**config.mk**
```make
export PLATFORM = ihp-sg13g2
export DESIGN_NAME = multicycle_control_flat
export DESIGN_NICKNAME = d
export VERILOG_FILES = /design/src/rtl/multicycle_control_if.sv /design/src/rtl/multicycle_control.sv /design/src/flat_wrapper.sv
export SDC_FILE = /design/constraint.sdc
export NUM_CORES = 1
export LEC_CHECK = 0
export ABC_CLOCK_PERIOD_IN_PS = 1100
export BUFFER_PORTS_ARGS = -buffer_cell sg13g2_buf_1
export CORE_UTILIZATION = 40
export CTS_BUF_LIST = sg13g2_buf_4
export DETAILED_ROUTE_END_ITERATION = 8
export HOLD_SLACK_MARGIN = 0.02
export PLACE_DENSITY = 0.66
export SLEW_MARGIN = 20
export SYNTH_ARGS = -nofsm -noshare
export SYNTH_HDL_FRONTEND = slang
export SYNTH_SLANG_ARGS = --single-unit
```
**constraint.sdc**
```tcl
create_clock -name clk -period 1.1 [get_ports clk]
set_input_delay 0.22 -clock clk [delete_from_list [all_inputs] [get_ports clk]]
set_output_delay 0.22 -clock clk [all_outputs]
set_load 0.01 [all_outputs]
```
**src/rtl/multicycle_control_if.sv**
```systemverilog
// ============================================================================
// multicycle_control_if : control bus between the control FSM and the datapath
// Rev 1.0
// ============================================================================
`default_nettype none

interface multicycle_control_if;
  logic [6:0] op;
  logic [2:0] funct3;
  logic       funct7b5;
  logic       zero;
  logic       PC_write;
  logic       address_src;
  logic       IR_write;
  logic       reg_write;
  logic       mem_write;
  logic [1:0] result_src;
  logic [1:0] alu_src_A;
  logic [1:0] alu_src_B;
  logic [1:0] imm_src;
  logic [2:0] alu_control;
  logic       illegal;

  // control FSM side
  modport master (
    input  op, funct3, funct7b5, zero,
    output PC_write, address_src, IR_write, reg_write, mem_write,
           result_src, alu_src_A, alu_src_B, imm_src, alu_control, illegal
  );

  // datapath side
  modport slave (
    output op, funct3, funct7b5, zero,
    input  PC_write, address_src, IR_write, reg_write, mem_write,
           result_src, alu_src_A, alu_src_B, imm_src, alu_control, illegal
  );
endinterface

`default_nettype wire

```
**src/rtl/multicycle_control.sv**
```systemverilog
// ============================================================================
// multicycle_control : control FSM of the 32-bit multicycle RISC-V core
// Rev 1.0
// ============================================================================
`default_nettype none

module multicycle_control #(
  parameter int CNT_W = 32
) (
  input  logic                  clk,
  input  logic                  rst,
  multicycle_control_if.master  bus,
  output logic [CNT_W-1:0]      instret
);

  localparam logic [6:0] c_op_load   = 7'b0000011;
  localparam logic [6:0] c_op_store  = 7'b0100011;
  localparam logic [6:0] c_op_rtype  = 7'b0110011;
  localparam logic [6:0] c_op_itype  = 7'b0010011;
  localparam logic [6:0] c_op_jal    = 7'b1101111;
  localparam logic [6:0] c_op_beq    = 7'b1100011;
  localparam logic [2:0] c_alu_add   = 3'b000;
  localparam logic [2:0] c_alu_sub   = 3'b001;
  localparam logic [2:0] c_alu_and   = 3'b010;
  localparam logic [2:0] c_alu_or    = 3'b011;
  localparam logic [2:0] c_alu_slt   = 3'b101;
  localparam logic [CNT_W-1:0] c_one = {{(CNT_W-1){1'b0}}, 1'b1};

  typedef enum logic [3:0] {
    S_FETCH    = 4'd0,
    S_DECODE   = 4'd1,
    S_MEMADR   = 4'd2,
    S_MEMREAD  = 4'd3,
    S_MEMWB    = 4'd4,
    S_MEMWRITE = 4'd5,
    S_EXECR    = 4'd6,
    S_EXECI    = 4'd7,
    S_ALUWB    = 4'd8,
    S_JAL      = 4'd9,
    S_BEQ      = 4'd10
  } state_t;

  state_t           r_state;
  state_t           w_next;
  logic [CNT_W-1:0] r_instret;
  logic             w_retire;
  logic             w_unsupported;
  logic [2:0]       w_funct_alu;
  logic             w_pc_write, w_address_src, w_ir_write, w_reg_write, w_mem_write;
  logic [1:0]       w_result_src, w_alu_src_a, w_alu_src_b;
  logic [2:0]       w_alu_control;

  assign w_unsupported = !(bus.op == c_op_load  || bus.op == c_op_store ||
                           bus.op == c_op_rtype || bus.op == c_op_itype ||
                           bus.op == c_op_jal   || bus.op == c_op_beq);

  // Only the states that finish an instruction and return to FETCH retire it.
  assign w_retire = (r_state == S_MEMWB) || (r_state == S_MEMWRITE) ||
                    (r_state == S_ALUWB) || (r_state == S_BEQ);

  always_comb begin
    w_funct_alu = c_alu_add;
    case (bus.funct3)
      3'b000:  w_funct_alu = (bus.op[5] & bus.funct7b5) ? c_alu_sub : c_alu_add;
      3'b010:  w_funct_alu = c_alu_slt;
      3'b110:  w_funct_alu = c_alu_or;
      3'b111:  w_funct_alu = c_alu_and;
      default: w_funct_alu = c_alu_add;
    endcase
  end

  always_comb begin
    w_next = S_FETCH;
    case (r_state)
      S_FETCH:  w_next = S_DECODE;
      S_DECODE: begin
        if (bus.op == c_op_load || bus.op == c_op_store) w_next = S_MEMADR;
        else if (bus.op == c_op_rtype)                   w_next = S_EXECR;
        else if (bus.op == c_op_itype)                   w_next = S_EXECI;
        else if (bus.op == c_op_jal)                     w_next = S_JAL;
        else if (bus.op == c_op_beq)                     w_next = S_BEQ;
        else                                             w_next = S_FETCH;
      end
      S_MEMADR: w_next = bus.op[5] ? S_MEMWRITE : S_MEMREAD;
      S_MEMREAD: w_next = S_MEMWB;
      S_EXECR:   w_next = S_ALUWB;
      S_EXECI:   w_next = S_ALUWB;
      S_JAL:     w_next = S_ALUWB;
      default:   w_next = S_FETCH;
    endcase
  end

  always_comb begin
    w_pc_write    = 1'b0;
    w_address_src = 1'b0;
    w_ir_write    = 1'b0;
    w_reg_write   = 1'b0;
    w_mem_write   = 1'b0;
    w_result_src  = 2'd0;
    w_alu_src_a   = 2'd0;
    w_alu_src_b   = 2'd0;
    w_alu_control = c_alu_add;
    case (r_state)
      S_FETCH: begin
        w_ir_write   = 1'b1;
        w_pc_write   = 1'b1;
        w_alu_src_b  = 2'd2;
        w_result_src = 2'd2;
      end
      S_DECODE: begin
        w_alu_src_a = 2'd1;
        w_alu_src_b = 2'd1;
      end
      S_MEMADR: begin
        w_alu_src_a = 2'd2;
        w_alu_src_b = 2'd1;
      end
      S_MEMREAD: w_address_src = 1'b1;
      S_MEMWB: begin
        w_result_src = 2'd1;
        w_reg_write  = 1'b1;
      end
      S_MEMWRITE: begin
        w_address_src = 1'b1;
        w_mem_write   = 1'b1;
      end
      S_EXECR: begin
        w_alu_src_a   = 2'd2;
        w_alu_control = w_funct_alu;
      end
      S_EXECI: begin
        w_alu_src_a   = 2'd2;
        w_alu_src_b   = 2'd1;
        w_alu_control = w_funct_alu;
      end
      S_ALUWB: w_reg_write = 1'b1;
      S_JAL: begin
        w_alu_src_a = 2'd1;
        w_alu_src_b = 2'd2;
        w_pc_write  = 1'b1;
      end
      S_BEQ: begin
        w_alu_src_a   = 2'd2;
        w_alu_control = c_alu_sub;
        w_pc_write    = bus.zero;
      end
      default: ;
    endcase
  end

  always_ff @(posedge clk or negedge rst) begin
    if (!rst) begin
      r_state   <= S_FETCH;
      r_instret <= '0;
    end else begin
      r_state <= w_next;
      if (w_retire) r_instret <= r_instret + c_one;
    end
  end

  // Write enables are held off for as long as reset is asserted.
  assign bus.PC_write    = rst & w_pc_write;
  assign bus.IR_write    = rst & w_ir_write;
  assign bus.reg_write   = rst & w_reg_write;
  assign bus.mem_write   = rst & w_mem_write;
  assign bus.illegal     = rst & (r_state == S_DECODE) & w_unsupported;
  assign bus.address_src = w_address_src;
  assign bus.result_src  = w_result_src;
  assign bus.alu_src_A   = w_alu_src_a;
  assign bus.alu_src_B   = w_alu_src_b;
  assign bus.alu_control = w_alu_control;
  assign bus.imm_src     = (bus.op == c_op_store) ? 2'd1 :
                           (bus.op == c_op_beq)   ? 2'd2 :
                           (bus.op == c_op_jal)   ? 2'd3 : 2'd0;
  assign instret         = r_instret;

endmodule

`default_nettype wire

```
**src/flat_wrapper.sv**
```systemverilog
// flat-port wrapper written by rule: the top's interface ports become plain ports
module multicycle_control_flat 
#(
  parameter int CNT_W = 32
)
  (clk, rst, instret, bus_op, bus_funct3, bus_funct7b5, bus_zero, bus_PC_write, bus_address_src, bus_IR_write, bus_reg_write, bus_mem_write, bus_result_src, bus_alu_src_A, bus_alu_src_B, bus_imm_src, bus_alu_control, bus_illegal);
  multicycle_control_if bus_i ();
  input  logic clk;
  input  logic rst;
  output logic [CNT_W-1:0] instret;
  input wire logic [$bits(bus_i.op)-1:0] bus_op;
  input wire logic [$bits(bus_i.funct3)-1:0] bus_funct3;
  input wire logic [$bits(bus_i.funct7b5)-1:0] bus_funct7b5;
  input wire logic [$bits(bus_i.zero)-1:0] bus_zero;
  output wire logic [$bits(bus_i.PC_write)-1:0] bus_PC_write;
  output wire logic [$bits(bus_i.address_src)-1:0] bus_address_src;
  output wire logic [$bits(bus_i.IR_write)-1:0] bus_IR_write;
  output wire logic [$bits(bus_i.reg_write)-1:0] bus_reg_write;
  output wire logic [$bits(bus_i.mem_write)-1:0] bus_mem_write;
  output wire logic [$bits(bus_i.result_src)-1:0] bus_result_src;
  output wire logic [$bits(bus_i.alu_src_A)-1:0] bus_alu_src_A;
  output wire logic [$bits(bus_i.alu_src_B)-1:0] bus_alu_src_B;
  output wire logic [$bits(bus_i.imm_src)-1:0] bus_imm_src;
  output wire logic [$bits(bus_i.alu_control)-1:0] bus_alu_control;
  output wire logic [$bits(bus_i.illegal)-1:0] bus_illegal;
  assign bus_i.op = bus_op;
  assign bus_i.funct3 = bus_funct3;
  assign bus_i.funct7b5 = bus_funct7b5;
  assign bus_i.zero = bus_zero;
  assign bus_PC_write = bus_i.PC_write;
  assign bus_address_src = bus_i.address_src;
  assign bus_IR_write = bus_i.IR_write;
  assign bus_reg_write = bus_i.reg_write;
  assign bus_mem_write = bus_i.mem_write;
  assign bus_result_src = bus_i.result_src;
  assign bus_alu_src_A = bus_i.alu_src_A;
  assign bus_alu_src_B = bus_i.alu_src_B;
  assign bus_imm_src = bus_i.imm_src;
  assign bus_alu_control = bus_i.alu_control;
  assign bus_illegal = bus_i.illegal;
  multicycle_control #(.CNT_W(CNT_W)) u_core (.clk(clk), .rst(rst), .bus(bus_i), .instret(instret));
endmodule
```
==> results.md <==
- Critical path launch point type: register
- Worst Path Buf+Inv: 2
- Hpwl dp: 6.33 mm
- Via count: 2185
- Worst Path Max Fanout: 7
- CTS sink cnt: 36
- Top post-synthesis cells by count: dfrbpq_1, xor2_1, nor4_1
- WP data required: 0.88 ns
- First-pass iteration count of the detailed router: 4
- Gr usage total: 6.97%
- Fin cells: 378
- Reg clk slew, reported paths: 0.04 ns
- Share of post-route cells with drive strength above 1: 28.3%
- Headroom to the max-slew limit: 90.6%
- Hold depth: 4
- Clk_skew: 0.00381 ns
- Final Hold Slack: 0.270 ns
- Post-synth top area share: 46.8%
- Skew-Pair Late Insertion Delay: 0.23 ns
- Tap cell count: 0
- CTS Hold Bufs: 0
- Final Util: 60.2%
- Final weighted congestion in routability-driven placement: 0.588
- Flop pwr share: 58.1%
- Reg2reg path depth: 6
- Max Slew Vio Count: 0
- Placed inst area: 4540 sq um
- Clk network pwr share: 18.9%
- Number of library cell types mapped by synthesis: 30
- Sw Ratio: 22.0%
- Syn avg cell area: 17.0 sq um
- Net switching power: 0.718 mW
- Area grow syn2layout: 45.5%
- Final wirelength: 9.08 mm
- Die ar.: 17500 sq um
- Peak VDD IR: 17500 uV
- Die Span Y: 132 um
- Ranking of synthesized cells by area: dfrbpq_1, xor2_1, nor4_1
- PwrDens: 596 nW/um^2
- Slew @ Worst Pin: 0.235 ns
- Pleak: 260 nW
- Post-synthesis register bit count: 36
- Unrepaired setup endpoints after global routing: yes
- Max stage delay cell, worst path: dfrbpq_2
- CP Depth: 6
- Critical Path AT: 0.97 ns
- Clk buf depth: 2
- Worst setup EP type: output port
- Tmin final: 1.19 ns
- Fraction of the cycle the final worst path needs: 108%
- Initial antenna violation count: 0
- Fin nets: 390
- Grt ovf: 0
- Status: finished, violations left
- CP max stage delay: 0.19 ns
- Setup-failing EPs final: 28
- Total power: 3.27 mW
- Dpl cells: 333
- Final WS setup: -0.0929 ns
- PortBufs: 62
- H-tree depth reported by CTS: 3
- Main synth FF type: dfrbpq_1
- CTS buffer count: 9
- Vias in the first global route: 2215
- # DRC: 0
- Violated checks: negative setup slack
- Initial detailed-routing violation count: 154
- CTS tree: done
- Syn_nets: 236
- WL per Instance: 24.0 um
- Register area share after synthesis: 46.8%
- Worst-path cell chain: buf_8 -> nand2b_2 -> nor2_2 -> nand2_2 -> nor3_2 -> buf_2
- Worst hold-check path type: primary input to register
- Comb power frac: 23.0%
- First-pass GRT wire length: 13.6 mm
- Cell taking the most area after synthesis: dfrbpq_1
- CP delay by family, top: simple AND/OR/NAND/NOR gates
- Syn Inst Count: 222
- Design area: 5490 sq um
- Fmax: 838 MHz
- Critical path type: register to output port
- Max Cap Viol: 0
- Io pins: 63
- Core area: 9120 sq um
- ANT nets after route: 0
- Vias/cell: 5.78
- Most common cell in the netlist: dfrbpq_1
- Starting Density: 41.4%
- Max-fanout violation count: 0
- YS warnings: 1
- Row cnt: 25
- Ant. Diodes: 0
- Post-synthesis cell area: 3770 sq um
- Final Hold Fails: 0
- Int Power: 2.55 mW
- Pin count of the biggest net entering global routing: 9
- Clock root buffer: buf_4
- Die Width: 132 um
-- worst reg2reg max path, stage delays in order, from the launching register on --
cell and delay (ns):
dfrbpq_1 0.19, and4_1 0.20, nand4_1 0.14, buf_4 0.12, buf_8 0.08, nor4_2 0.16
xor2_1 0.14
-- per-stage QoR --
stage / worst slack, ns / TNS [ns]
4_1_cts: -0.0937 / -1.10
2_1_floorplan: -0.00147 / -0.00415
3_5_place_dp: -0.0150 / -0.0150
3_3_place_gp: 0.0442 / 0
6_report: -0.0929 / -1.35
5_1_grt: -0.174 / -3.66
-- final cells by class --
cell class | count | area [sq um]
clock buffers | 9 | 131
inverters | 15 | 85.3
repair buffers | 156 | 1420
clock inverters | 4 | 21.8
flip-flops and latches | 36 | 1770
multi-input cells | 158 | 2060
fillers | 480 | 3630
-- flip-flops by register name (all words and copies together) (netlist names) --
register / cells
u_core.r_state: 4
u_core.instret: 32
-- logic make-up (layout without fill, tap and decap cells) --
kind of cell | count (synthesis) | count (layout) | synth area share [%]
AND/OR/NAND/NOR | 108 | 108 | 29.2
flip-flops | 36 | 36 | 46.8
XOR/XNOR | 35 | 35 | 13.5
buffers and inverters | 28 | 184 | 6.54
AO/OA/AOI/OAI | 15 | 15 | 3.99
-- routing by layer --
layer	GRT usage [%]	share of wire, %	wire length [um]	up-vias
Metal1	-	-	-	1125
Metal2	18.1	55	4960	1010
Metal3	10.7	43	3900	50
Metal4	0	2.4	215	0
Metal5	0	0	0	-
-- power by group through the flow --
stage	clock network (mW)	registers, mW	logic (mW)
detailed placement	0	1.92	0.517
floorplan	0	1.93	0.284
CTS	0.639	1.90	0.650
global placement	0	1.92	0.515
global route	0.695	1.90	0.816
finish	0.619	1.90	0.752
-- cells in the final DEF (no fill, tap or decap), types with 10 or more instances in the layout --
master / n
buf_1: 107
buf_2: 30
buf_4: 17
buf_8: 11
dfrbpq_1: 32
inv_1: 17
nand2_1: 11
nand3_1: 10
nor4_2: 22
xnor2_1: 11
xor2_1: 24
-- final timing paths --
path / end / startpoint / slack (ns)
max: bus_alu_control[2] / u_core.r_state[3]$_DFF_PN0_ / -0.09
min: u_core.r_state[1]$_DFF_PN0_ / bus_op[3] / 0.27
max reg2reg: u_core.instret[20]$_DFFE_PN0P_ / u_core.instret[10]$_DFFE_PN0P_ / -0.07
min reg2reg: u_core.instret[31]$_DFFE_PN0P_ / u_core.instret[31]$_DFFE_PN0P_ / 0.28
max in group asynchronous: u_core.instret[25]$_DFFE_PN0P_ / rst / 0.36
min in group asynchronous: u_core.instret[22]$_DFFE_PN0P_ / rst / 0.44
-- what timing repair did --
item / in CTS / in global routing
endpoints found under the setup margin: 18 / 44
gates resized for setup: 54 / 45
pin swaps: 20 / 40
setup buffers: 22 / 14
hold endpoints to repair: 0 / 0
gates cloned: 0 / 0
Note: power is estimated with default switching activity, not from simulation.
